`src/rtl/keypad_encoder.sv`:
```
// rtl/keypad_encoder.sv - 4x4 matrix keypad scanner with debounce and valid/ready key code output
//
// Ports:
//   JM1222HM_clk    : single clock
//   JM1222HM_rst_n  : asynchronous active-low reset
//   JM1222HM_col_n  : column sense, active-low, asynchronous to clk
//   JM1222HM_ready  : consumer accepts the code while valid is high
//   JM1222HM_row_n  : row drive, active-low one-hot
//   JM1222HM_key    : key code = 4*row + col, stable while valid
//   JM1222HM_valid  : key holds a code not yet accepted
//   JM1222HM_held   : a confirmed key is down until its release is confirmed
module keypad_encoder #(
    parameter int SCAN_DIV = 1000,
    parameter int DEBOUNCE = 8
) (
    input  logic       JM1222HM_clk,
    input  logic       JM1222HM_rst_n,
    input  logic [3:0] JM1222HM_col_n,
    input  logic       JM1222HM_ready,
    output logic [3:0] JM1222HM_row_n,
    output logic [3:0] JM1222HM_key,
    output logic       JM1222HM_valid,
    output logic       JM1222HM_held
);

    localparam int CW = $clog2(SCAN_DIV);
    localparam int MW = $clog2(DEBOUNCE + 1);
    localparam logic [CW-1:0] DIV_LAST   = CW'(SCAN_DIV - 1);
    localparam logic [MW-1:0] MATCH_DONE = MW'(DEBOUNCE);

    typedef enum logic [1:0] {
        ST_SCAN,
        ST_DEBOUNCE,
        ST_HELD,
        ST_RELEASE
    } state_t;

    state_t        state;
    logic [3:0]    col_meta;
    logic [3:0]    col_s;
    logic [CW-1:0] div_cnt;
    logic [1:0]    row_idx;
    logic [1:0]    cand;
    logic [MW-1:0] match;
    logic          tick;
    logic          active;
    logic [1:0]    det_col;
    logic [MW-1:0] match_inc;

    // Two-flop synchronizer; idles high so reset looks like "no key".
    always_ff @(posedge JM1222HM_clk or negedge JM1222HM_rst_n) begin
        if (!JM1222HM_rst_n) begin
            col_meta <= 4'b1111;
            col_s    <= 4'b1111;
        end else begin
            col_meta <= JM1222HM_col_n;
            col_s    <= col_meta;
        end
    end

    // Row dwell counter; the last count of each dwell is the sampling tick.
    always_ff @(posedge JM1222HM_clk or negedge JM1222HM_rst_n) begin
        if (!JM1222HM_rst_n) begin
            div_cnt <= '0;
        end else if (div_cnt == DIV_LAST) begin
            div_cnt <= '0;
        end else begin
            div_cnt <= div_cnt + CW'(1);
        end
    end

    assign tick      = (div_cnt == DIV_LAST);
    assign active    = ~&col_s;
    assign match_inc = match + MW'(1);

    // Lowest-index pressed column wins; the value is ignored when inactive.
    always_comb begin
        det_col = 2'd3;
        if (!col_s[0]) begin
            det_col = 2'd0;
        end else if (!col_s[1]) begin
            det_col = 2'd1;
        end else if (!col_s[2]) begin
            det_col = 2'd2;
        end
    end

    always_ff @(posedge JM1222HM_clk or negedge JM1222HM_rst_n) begin
        if (!JM1222HM_rst_n) begin
            state          <= ST_SCAN;
            JM1222HM_row_n <= 4'b1110;
            row_idx        <= 2'd0;
            cand           <= 2'd0;
            match          <= '0;
            JM1222HM_key   <= 4'd0;
            JM1222HM_valid <= 1'b0;
            JM1222HM_held  <= 1'b0;
        end else begin
            // Acceptance is independent of the scan state. Confirmation only
            // happens with valid low, so it never races this clear.
            if (JM1222HM_valid && JM1222HM_ready) begin
                JM1222HM_valid <= 1'b0;
            end

            if (tick) begin
                case (state)
                    ST_SCAN: begin
                        // A pending code blocks new presses so key stays stable.
                        if (active && !JM1222HM_valid) begin
                            cand  <= det_col;
                            match <= MW'(1);
                            state <= ST_DEBOUNCE;
                        end else begin
                            JM1222HM_row_n <= {JM1222HM_row_n[2:0], JM1222HM_row_n[3]};
                            row_idx        <= row_idx + 2'd1;
                        end
                    end
                    ST_DEBOUNCE: begin
                        if (!active) begin
                            state          <= ST_SCAN;
                            JM1222HM_row_n <= {JM1222HM_row_n[2:0], JM1222HM_row_n[3]};
                            row_idx        <= row_idx + 2'd1;
                        end else if (det_col == cand) begin
                            if (match_inc == MATCH_DONE) begin
                                JM1222HM_key   <= {row_idx, cand};
                                JM1222HM_valid <= 1'b1;
                                JM1222HM_held  <= 1'b1;
                                state          <= ST_HELD;
                            end else begin
                                match <= match_inc;
                            end
                        end else begin
                            cand  <= det_col;
                            match <= MW'(1);
                        end
                    end
                    ST_HELD: begin
                        // Any column of the frozen row keeps the key held.
                        if (!active) begin
                            match <= MW'(1);
                            state <= ST_RELEASE;
                        end
                    end
                    ST_RELEASE: begin
                        if (active) begin
                            state <= ST_HELD;
                        end else if (match_inc == MATCH_DONE) begin
                            JM1222HM_held  <= 1'b0;
                            state          <= ST_SCAN;
                            JM1222HM_row_n <= {JM1222HM_row_n[2:0], JM1222HM_row_n[3]};
                            row_idx        <= row_idx + 2'd1;
                        end else begin
                            match <= match_inc;
                        end
                    end
                    default: state <= ST_SCAN;
                endcase
            end
        end
    end

endmodule

```
`config.mk`:
```
export PLATFORM = ihp-sg13g2
export DESIGN_NAME = keypad_encoder
export DESIGN_NICKNAME = d
export VERILOG_FILES = /design/src/rtl/keypad_encoder.sv
export SDC_FILE = /design/constraint.sdc
export NUM_CORES = 1
export LEC_CHECK = 0
export BUFFER_PORTS_ARGS = -buffer_cell sg13g2_buf_2
export CORE_MARGIN = 17
export CORE_UTILIZATION = 35
export DETAILED_ROUTE_END_ITERATION = 8
export PLACE_DENSITY_LB_ADDON = 0.1
export SYNTH_ARGS = -nofsm -noshare
export SYNTH_HDL_FRONTEND = slang
export SYNTH_SLANG_ARGS = --single-unit
```
`constraint.sdc`:
```
create_clock -name JM1222HM_clk -period 1.5 [get_ports JM1222HM_clk]
set_input_delay 0.3 -clock JM1222HM_clk [delete_from_list [all_inputs] [get_ports JM1222HM_clk]]
set_output_delay 0.3 -clock JM1222HM_clk [all_outputs]
set_load 0.03 [all_outputs]
```
# Word level (Yosys, flattened, before mapping)
# Index checks and enable logic that the tools add are counted.
# word_totals
register_bits	38
input_bits	7
output_inout_bits	10
word_cells	94
# classes
n_addsub	3
eq_ne	19
n_mux	45
bitwise_logic	1
n_reduce_logical	15
# ops
cell	count
two-way mux 4 bit	10
two-way mux 2 bit	16
inequality test 2 bit (second input constant)	10
case mux 4 bit (4 select lines)	1
AND reduction 5 bit	3
two-way mux 1 bit	12
case mux 4 bit (3 select lines)	1
AND reduction 6 bit	2
adder 10 x 1 -> 10 bit (second input constant)	1
equality test 10 bit (second input constant)	1
two-way mux 10 bit	1
inequality test 3 bit (second input constant)	3
case mux 2 bit (4 select lines)	1
AND reduction 7 bit	1
case mux 2 bit (3 select lines)	1
adder 4 x 1 -> 4 bit (second input constant)	1
equality test 2 bit (second input constant)	2
equality test 4 bit (second input constant)	1
case mux 2 bit (2 select lines)	1
AND reduction 4 bit	1
nonzero test 2 bit	2
nonzero test 3 bit	1
adder 2 x 1 -> 2 bit (second input constant)	1
equality test 2 x 1 -> 1 bit (second input constant)	1
6 further kinds	8

# Depth between registers and ports, before layout
# Gate-level depths: netlist of the first run.
# logic_depth
ltp_word	8
depth_mapped	7
depth_no_buf	5

# Worst setup path before layout of the first run
# No wires, ideal clock.
# synth_path
kind	reg2reg
startpoint	register col_s[1]
endpoint	register JM1222HM_key[0]
setup_ps	119
arrival_time_ps	991
required_ps	1381
path_slack_ps	390
path_stages_with_launch	7
path_buffers	1
synth_period_minus_slack_ps	1110
path_cell_list	dfrbpq_1 > nor2b_1 > a22oi_1 > a221oi_1 > nand3_1 > buf_4 > mux2_1
# synth_between
elab_chain_len	4
word_cells_on_any_way	6
classes_between	eq/ne (1); mux (2); bitwise (1); reduce/logical (2)
# synth_lines
element	line	source
from (decl)	40	logic [3:0] col_s;
from (signal assigned)	57	col_s <= col_meta;
two-way mux 2 bit	81	end else if (!col_s[1]) begin
two-way mux 2 bit	79	if (!col_s[0]) begin
equality test 2 bit	123	end else if (det_col == cand) begin
AND reduction 5 bit (no source line) *	-	
to (signal assigned)	125	JM1222HM_key <= {row_idx, cand};
to (decl)	21	output logic [3:0] JM1222HM_key,
# Every way passes the cells marked *; elsewhere a longest branch is shown, timed or not.
# A chain may end at the register's enable or synchronous reset.

# Final worst setup path of the first run
# layout_path
startpoint	register col_s[1]
endpoint	register JM1222HM_key[1]
# The elaborated chain is that of the path after synthesis.

==> reports/metrics.cfg, run 1 <==
[clock_tree]
insertion_delay_ns=0.22
cts_root_buf=buf_4
postCtsResizedCells=0
cts_max_level=3
tritoncts=done
hold_buffers=0
clk_pin_slew_worst_paths_ns=0.04
cts_max_path_buffers=2
cts_buffers=9
cts_setup_buffers=0
clock_sinks=38

[detailed_routing]
drc=0
drt-total-wl_mm=4.73
wl_per_cell_um=23.5
wl_metal3_mm=2.12
vias=1211
wl_metal2_mm=2.55
vias_per_cell=6.02
postRouteAntennaNets=0
first_iter_violations=61
first_pass_iters=4
route.metal4.wl_um=58

[floorplanning]
start_util=0.372
pin_count=17
die-area_um2=16800
core-area_um2=8620
die_width_um=130
die_h_um=130
rows=24
taps=0

[timing]
tns_ns=0
drv_slew=0
period_share=0.868
drv_fanout=0
worst_pin_slew_ns=0.339
hold_viol_final=0
fmax_mhz=768
setup_viol=0
finalClockSkew_ns=0.00388
period_needed_ns=1.30
setup_ws_ns=0.198
relSlewSlack=0.865
rsz0062_at_grt=no

[grt]
grt_pass1_vias=1262
grt_start_max_net_pins=9
grt.total_usage=0.0422
grt_overflow=0
grt_pass1_wl_mm=7.66
antenna_found_initial=0

[worst_setup_path]
regToRegStartpoint=col_s[1]
critPathLaunchType=flip-flop
crit_buf_inv=1
cpMaxStageDelayCell=dfrbpq_1
max_stage_delay_ns=0.25
rr_worst_depth=6
path_class=reg -> reg
crit_chain=nor2b_1 -> a22oi_1 -> a221oi_1 -> nand3_1 -> buf_1 -> mux2_1
crit_fanout=7
r2r_end=JM1222HM_key[1]
end_kind=flip-flop
crit_family=compound AO/OA/AOI/OAI gates
worstPathRequired_ns=1.61
crit_arrival_ns=1.41
r2r_slack_ns=0.20

[synthesis]
netlist.area_leader.share=0.580
ys.flop_type=dfrbpq_1
syn-num-nets=171
syn_area_um2=3210
syn_area_per_cell_um2=19.6
ys_top_cells_by_area=dfrbpq_1 58%, mux2_1 6.2%, xnor2_1 3.2%
ys_warn_count=1
ys_ff_latch=38
synth_common_cells=38 x dfrbpq_1, 14 x inv_1, 12 x nand2_1, 11 x mux2_1, 11 x nor2_1
synth_most_common_cell=dfrbpq_1
syn_inst=164
ys_seq_area_frac=0.580
yosysUniqueCellTypes=29
yosys.area.top_type=dfrbpq_1

[worst_hold_path]
worstHoldStart=JM1222HM_col_n[2]
hold_path_class=in -> reg
min_path_cells=2
hold_end=col_meta[2]

[finish]
syn2layout_area_growth_pct=10.0
stdcell_area_um2=3530
n_antenna_cell=0
fin_nets=208
drive_gt1_frac=0.154

[placed_design]
place_area_um2=3390
gp_congestion=0.469
dpl.hpwl_mm=3.60
port_buffers=16
place_ws_ns=0.227

[power]
power_density_nw_per_um2=520
leakagePower_nw=333
ir_worst_vdd_mv=2.53
power_mw=1.84

[run_status]
status=finished clean

[run]
cap_violations=0

-- worst reg2reg max path: stages, from the launching register on --
cell      delay [ns]
dfrbpq_1        0.25
nor2b_1         0.16
a22oi_1         0.11
a221oi_1        0.22
nand3_1         0.12
buf_1           0.17
mux2_1          0.16
-- sequential cells by signal, summed over array words and instances, names as in the netlist, 4 cells and up --
signal and count:
match 4, col_meta 4, col_s 4, JM1222HM_row_n 4
JM1222HM_key 4, div_cnt 10
-- power breakdown --
part / total [mW] / internal [mW] / switching, mW
sequential: 1.36 / 1.36 / 0.00417
combinational: 0.0329 / 0.0116 / 0.0213
clock: 0.441 / 0.223 / 0.217
-- through the flow --
stage                     hold slack [ns]   util  cells
final                               0.182  0.410    201
after global routing                0.156  0.410    201
after CTS                           0.171  0.410    201
after detailed placement            0.186  0.393    190
after global placement              0.184  0.393    190
after floorplan                     0.184      -    164
-- cells by family after synthesis --
logic type | count (synthesis) | share of synthesized area
simple gates | 62 | 0.187
flops | 38 | 0.580
compound gates | 24 | 0.0768
buf+inv | 18 | 0.0446
xor+xnor | 11 | 0.0497
mux | 11 | 0.0621
-- routing by layer --
metal / share of wire / global-route usage / vias up
Metal1: - / - / 663
Metal4: 0.012 / 0 / 0
Metal2: 0.54 / 0.108 / 536
Metal3: 0.45 / 0.0657 / 12
Metal5: 0 / 0 / -
-- how the worst max path moves through the flow --
| stage | start | end | slack (ns) | cells past startpoint |
|---|---|---|---|---|
| CTS | col_s[1] | JM1222HM_key[1] | 0.21 | 6 |
| finish | col_s[1] | JM1222HM_key[1] | 0.20 | 6 |
| global placement | div_cnt[0] | cand[0] | 0.25 | 4 |
| global route | col_s[1] | JM1222HM_key[1] | 0.08 | 6 |
| floorplan | col_s[1] | JM1222HM_key[0] | 0.39 | 6 |
| detailed placement | col_s[1] | JM1222HM_key[0] | 0.23 | 6 |
-- cell type report --
cell class / count / area (um2)
clock inverters: 2 / 10.9
multi-input cells: 108 / 1210
flip-flops and latches: 38 / 1860
clock buffers: 9 / 131
repair buffers: 30 / 247
inverters: 14 / 76.2
fillers: 527 / 5090
-- placed cells by master, fill, tap and decap left out, types with 6 or more instances in the layout --
cell	synthesis	routed
a21oi_1	10	10
buf_1	0	14
buf_2	0	16
buf_4	3	9
dfrbpq_1	38	38
inv_1	14	16
mux2_1	11	11
nand2_1	12	12
nand3_1	8	8
nor2_1	11	11
nor2b_1	6	6
o21ai_1	6	6
xnor2_1	7	7
Power figures use the tool's default switching activity.
==> inputs of run 2 (changes only) <==
SETUP_SLACK_MARGIN = 0.3   (was default)
==> run 2 against run 1 <==
  * Flip-flop and latch count is the same
  * Clock power about the same
  * Global-route usage rose by 0.089 points
  * Largest power group unchanged
==> reports/metrics.cfg, run 2 (synthesis results as in run 1) <==
[run_status]
status=finished clean

[power]
ir_worst_vdd_mv=3.15  ; +25%
p_switching_uw=247  ; +1.9%
pwr-share-seq=0.740  ; -0.002
pwr-share-clk=0.240  ; about the same
power_density_nw_per_um2=499  ; -4.1%
leakagePower_nw=323  ; -3.0%
internal-power_mw=1.60  ; +0.33%
swShare=0.134  ; +0.00182
power_frac_comb=0.020  ; +0.002

[floorplanning]
die-area_um2=16800  ; unchanged
core-area_um2=8620  ; unchanged
die_h_um=130  ; unchanged
taps=0  ; unchanged
die_width_um=130  ; unchanged
pin_count=17  ; unchanged
start_util=0.372  ; unchanged
rows=24  ; unchanged

[timing]
finalClockSkew_ns=0.00530  ; +0.00143 ns
drv_fanout=0  ; unchanged
drv_slew=0  ; unchanged
rsz0062_at_grt=yes
period_needed_ns=1.16  ; -0.144 ns
relSlewSlack=0.911  ; +0.0464
tns_ns=0  ; unchanged
setup_ws_ns=0.342  ; +0.144 ns
fmax_mhz=863  ; +12%
period_share=0.772  ; -0.0958
setup_viol=0  ; unchanged
hold_viol_final=0  ; unchanged
worst_pin_slew_ns=0.223  ; -0.116 ns

[grt]
grt_pass1_vias=1280  ; +1.4%
antenna_found_initial=0  ; unchanged
grt.total_usage=0.0430  ; +0.000888
grt_start_max_net_pins=9  ; unchanged
grt_overflow=0  ; unchanged
grt_pass1_wl_mm=7.86  ; +2.5%

[finish]
multiInputGateArea_um2=1240  ; +2.6%
largest_register_ffs=10  ; unchanged
n_antenna_cell=0  ; unchanged
top_register=div_cnt
syn2layout_area_growth_pct=15.4
fillCellCount=529  ; +0.38%
final_common_cell=dfrbpq_1
layout_common_cells=28 x dfrbpq_1, 24 x buf_1, 20 x buf_2
drive_gt1_frac=0.241  ; +0.0865
regArea_um2=1880  ; +0.97%
fin_nets=223  ; +7.2%

[worst_hold_path]
hold_end=col_meta[2]
worstHoldStart=JM1222HM_col_n[2]
hold_path_class=in -> reg
min_path_cells=2  ; unchanged

[detailed_routing]
wl_per_cell_um=23.3  ; -0.90%
drc=0  ; unchanged
first_iter_violations=70  ; +15%
postRouteAntennaNets=0  ; unchanged
vias_per_cell=5.99  ; -0.57%
first_pass_iters=4  ; unchanged
drt-total-wl_mm=5.03  ; +6.5%
vias=1294  ; +6.9%

[clock_tree]
clk_pin_slew_worst_paths_ns=0.04  ; about the same
tritoncts=done
cts_max_level=3  ; unchanged
cts_buffers=9  ; unchanged
cts_root_buf=buf_4
cts_max_path_buffers=2  ; unchanged
clock_sinks=38  ; unchanged
hold_buffers=0  ; unchanged
insertion_delay_ns=0.22  ; about the same

[run]
cap_violations=0  ; unchanged

[placed_design]
gp_congestion=0.469  ; unchanged
place_ws_ns=0.227  ; unchanged
port_buffers=16  ; unchanged
dpl.hpwl_mm=3.60  ; unchanged

[worst_setup_path]
crit_chain=nand3_1 -> or4_1 -> buf_1 -> or2_1 -> and2_1 -> a21o_1
critPathLaunchType=flip-flop
worstPathRequired_ns=1.61  ; about the same
crit_arrival_ns=1.27  ; -0.14 ns
max_stage_delay_ns=0.30  ; +0.05 ns
rr_worst_depth=6  ; unchanged
end_kind=flip-flop
cpMaxStageDelayCell=or4_1
r2r_slack_ns=0.34  ; +0.14 ns
crit_buf_inv=1  ; unchanged
path_class=reg -> reg
regToRegStartpoint=div_cnt[7]
cp_num_cells=6  ; unchanged
crit_family=simple AND/OR/NAND/NOR gates
crit_fanout=4  ; -3
r2r_end=state[1]

[run 2: cell count changes in the layout (fill, tap and decap cells not counted), sizes merged]
cell | previous run | this run
buf | 39 | 54
[run 2: area by class of cell]
class,instances,area share
clock buffers,9,0.0353
clock inverters,2,0.00294
inverters,14,0.0206
multi-input cells,108,0.334
flip-flops and latches,38,0.507
repair buffers,45,0.0999
[run 2: repair_timing]
action | CTS | global route
setup buffers | 6 | 9
setup endpoints to repair | 13 | 20
gates resized for setup | 3 | 18
pin swaps | 6 | 9
[run 2: how the worst max path moves through the flow]
stage / startpoint / endpoint
final: div_cnt[7] / state[1]
after global routing: div_cnt[2] / state[1]
after CTS: col_s[0] / match[0]
after detailed placement: col_s[1] / JM1222HM_key[0]
after global placement: div_cnt[0] / cand[0]
after floorplan: col_s[1] / JM1222HM_key[0]
[run 2: power by group through the flow]
| stage | registers, mW | logic [mW] | clock network [mW] |
|---|---|---|---|
| CTS | 1.36 | 0.0338 | 0.460 |
| global placement | 1.38 | 0.0332 | 0 |
| floorplan | 1.38 | 0.0124 | 0 |
| finish | 1.37 | 0.0364 | 0.444 |
| detailed placement | 1.38 | 0.0338 | 0 |
| global route | 1.37 | 0.0404 | 0.500 |
[run 2: stage by stage]
stage	hold WS (ns)	total power, mW	util	cells	cell area, um2
floorplan	0.184	1.39	-	164	3210
global placement	0.184	1.41	0.393	190	3390
detailed placement	0.186	1.41	0.393	190	3390
CTS	0.171	1.86	0.415	207	3580
global route	0.157	1.91	0.430	216	3710
finish	0.180	1.85	0.430	216	3710
[run 2: routing by layer]
layer	vias up	GRT usage	wire length (um)
Metal5	-	0	0
Metal3	28	0.0663	2170
Metal2	573	0.112	2740
Metal4	0	0	125
Metal1	693	-	-
==> inputs of run 3 (changes only) <==
ABC_AREA = 1   (was default)
clock period = 1.1 ns   (was 1.5 ns; I/O delays follow)
==> run 3 against run 2 <==
  * Via count grew 9.5%
  * Maximum frequency grew 7.9%
  * Clock skew shrank 0.0011 ns
  * Utilization grew 5.4 points
  * Critical path type unchanged
  * Critical endpoint is now cand[0]
  * Highest routed layer is now Metal5
==> reports/metrics.cfg, run 3 <==
[timing]
whs_ns=0.0982  ; -0.0820 ns
fmax_mhz=932  ; +7.9%
drv_slew=0  ; unchanged
finalClockSkew_ns=0.00420  ; -0.00110 ns
hold_viol_final=0  ; unchanged
rsz0062_at_grt=yes
setup_viol=0  ; unchanged
period_needed_ns=1.07  ; -0.0852 ns
drv_fanout=0  ; unchanged
period_share=0.976  ; +0.203
setup_ws_ns=0.0268  ; -0.315 ns
relSlewSlack=0.904  ; -0.00738
worst_pin_slew_ns=0.241  ; +0.0185 ns

[detailed_routing]
first_pass_iters=4  ; unchanged
vias_per_cell=5.08  ; -15%
wl_per_cell_um=18.6  ; -20%
first_iter_violations=88  ; +26%
drt-total-wl_mm=5.19  ; +3.2%
drc=0  ; unchanged
postRouteAntennaNets=0  ; unchanged
vias=1417  ; +9.5%

[worst_setup_path]
path_class=reg -> reg
r2r_end=cand[0]
crit_arrival_ns=1.17  ; -0.10 ns
worstPathRequired_ns=1.20  ; -0.41 ns
crit_buf_inv=2  ; +1
crit_family=simple AND/OR/NAND/NOR gates
critPathLaunchType=flip-flop
crit_fanout=6  ; +2
cpMaxStageDelayCell=dfrbpq_2
end_kind=flip-flop
regToRegStartpoint=div_cnt[5]
crit_path_frequent_cell=nand2_2
rr_worst_depth=9  ; +3
r2r_slack_ns=0.03  ; -0.31 ns
max_stage_delay_ns=0.21  ; -0.09 ns
crit_chain=nand2_2 -> nor2_2 -> nand2_2 -> nor2_2 -> buf_1 -> inv_2 -> nor3_2 -> nand2_2 -> o21ai_1

[grt]
grt.total_usage=0.0454  ; +0.00235
grt_start_max_net_pins=9  ; unchanged
grt_pass1_vias=1425  ; +11%
grt_util_metal2=0.113  ; +0.00173
grt_use_metal3=0.0730  ; +0.00664
busiest_layer=Metal2
grt_use_metal4=0  ; unchanged
antenna_found_initial=0  ; unchanged
grt_pass1_wl_mm=8.14  ; +3.7%
grt_overflow=0  ; unchanged

[synthesis]
syn_area_per_cell_um2=16.0  ; -19%
netlist.area_leader.share=0.583  ; +0.00360
syn_area_um2=3190  ; -0.62%
ys.flop_type=dfrbpq_1
ys_warn_count=1  ; unchanged
syn_inst=200  ; +22%
yosys.area.top_type=dfrbpq_1
synth_common_cells=47 x nand2_1, 38 x dfrbpq_1, 33 x inv_1, 17 x o21ai_1, 13 x nand3_1
synth_most_common_cell=nand2_1
ys_top_cells_by_area=dfrbpq_1 58%, nand2_1 11%, inv_1 5.6%
yosysUniqueCellTypes=20  ; -31%
ys_seq_area_frac=0.583  ; +0.00360
ys_ff_latch=38  ; unchanged
syn-num-nets=207  ; +21%

[power]
ir_worst_vdd_mv=7.04  ; +120%
pwr-share-seq=0.716  ; -0.024
p_switching_uw=367  ; +49%
power_frac_comb=0.020  ; about the same
internal-power_mw=2.23  ; +40%
leakagePower_nw=294  ; -8.9%
power_density_nw_per_um2=623  ; +25%
swShare=0.141  ; +0.00740
pwr-share-clk=0.265  ; +0.025

[finish]
top_register=div_cnt
final_common_cell=buf_1
stdcell_area_um2=4170  ; +13%
layout_common_cells=46 x buf_1, 30 x nand2_1, 27 x inv_1
fillCellCount=538  ; +1.7%
fin_nets=281  ; +26%
largest_register_ffs=10  ; unchanged
syn2layout_area_growth_pct=30.8
drive_gt1_frac=0.358  ; +0.118
n_antenna_cell=0  ; unchanged

[clock_tree]
cts_buffers=9  ; unchanged
tritoncts=done
clock_sinks=38  ; unchanged
cts_max_level=3  ; unchanged
cts_root_buf=buf_4
insertion_delay_ns=0.22  ; about the same
clk_pin_slew_worst_paths_ns=0.04  ; about the same
cts_max_path_buffers=2  ; unchanged

[floorplanning]
rows=24  ; unchanged
die-area_um2=16800  ; -0.46%
start_util=0.370  ; -0.00231
die_h_um=129  ; -0.23%
pin_count=17  ; unchanged
core-area_um2=8620  ; unchanged
die_width_um=129  ; -0.23%
taps=0  ; unchanged

[placed_design]
port_buffers=16  ; unchanged
place_area_um2=3490  ; +3.0%
dpl.hpwl_mm=3.59  ; -0.10%
place_ws_ns=0.00144  ; -0.225 ns
gp_congestion=0.472  ; +0.70%

[worst_hold_path]
worstHoldStart=JM1222HM_col_n[0]
hold_end=col_meta[0]
min_path_cells=2  ; unchanged
hold_path_class=in -> reg

[run]
cap_violations=0  ; unchanged

[run_status]
status=finished clean

[run 3: cell types whose count changed after synthesis, sizes merged, moves of 3 or more]
cell	previous run	this run
a21oi	11	5
a22oi	3	0
and2	3	0
inv	14	34
mux2	11	0
nand2	12	52
nand3	8	13
nor2	11	17
nor3	0	6
nor4	4	0
o21ai	6	17
or2	6	0
xor2	4	1
[run 3: logic make-up after synthesis]
logic type      after synthesis  share of synthesized area
flops                        38                      0.583
buf+inv                      36                     0.0677
compound gates               22                     0.0625
simple gates                 97                      0.255
xor+xnor                      7                     0.0318
[run 3: layout make-up]
cell class,count,area (um2),share of cell area
clock buffer,14,167,0.0400
clock inverter,2,10.9,0.00261
inverter,34,212,0.0509
multi-input combinational,126,1230,0.296
sequential,38,1890,0.453
timing repair buffer,65,659,0.158
[run 3: timing repair]
item | 4_1_cts | 5_1_grt
gates resized for setup | 21 | 49
pin swaps | 8 | 14
endpoints found under the setup margin | 29 | 36
hold buffers | 0 | 0
setup buffers | 9 | 20
[run 3: power by group through the flow]
stage	clock [mW]	sequential, mW	combinational (mW)
2_1_floorplan	0	1.88	0.0114
3_3_place_gp	0	1.88	0.0463
3_5_place_dp	0	1.88	0.0465
4_1_cts	0.706	1.86	0.0485
5_1_grt	0.770	1.86	0.0589
6_report	0.689	1.86	0.0515
[run 3: worst register-to-register path, stage by stage, from the launching register on]
cell and delay, ns:
dfrbpq_2 0.21, nand2_2 0.06, nor2_2 0.08, nand2_2 0.06, nor2_2 0.13, buf_1 0.11, inv_2 0.03, nor3_2 0.09
nand2_2 0.08, o21ai_1 0.09
[run 3: worst max path at each step]
stage,end,depth (start not counted),start
2_1_floorplan,row_idx[1],8,div_cnt[0]
3_3_place_gp,JM1222HM_row_n[3],7,div_cnt[0]
3_5_place_dp,JM1222HM_row_n[2],7,div_cnt[6]
4_1_cts,row_idx[1],8,div_cnt[1]
5_1_grt,cand[0],9,div_cnt[5]
6_report,cand[0],9,div_cnt[5]
[run 3: routing by layer]
layer | part of all wire | wire [um]
Metal2 | 0.57 | 2980
Metal3 | 0.42 | 2170
Metal4 | 0.0067 | 35
Metal5 | 0.00039 | 2
[run 3: metrics by stage]
stage	instances	TNS (ns)	util	total power, mW
floorplan	200	0	-	1.89
global route	279	-0.534	0.484	2.69
CTS	259	0	0.443	2.61
detailed placement	234	0	0.405	1.93
global placement	234	0	0.405	1.93
finish	279	0	0.484	2.60
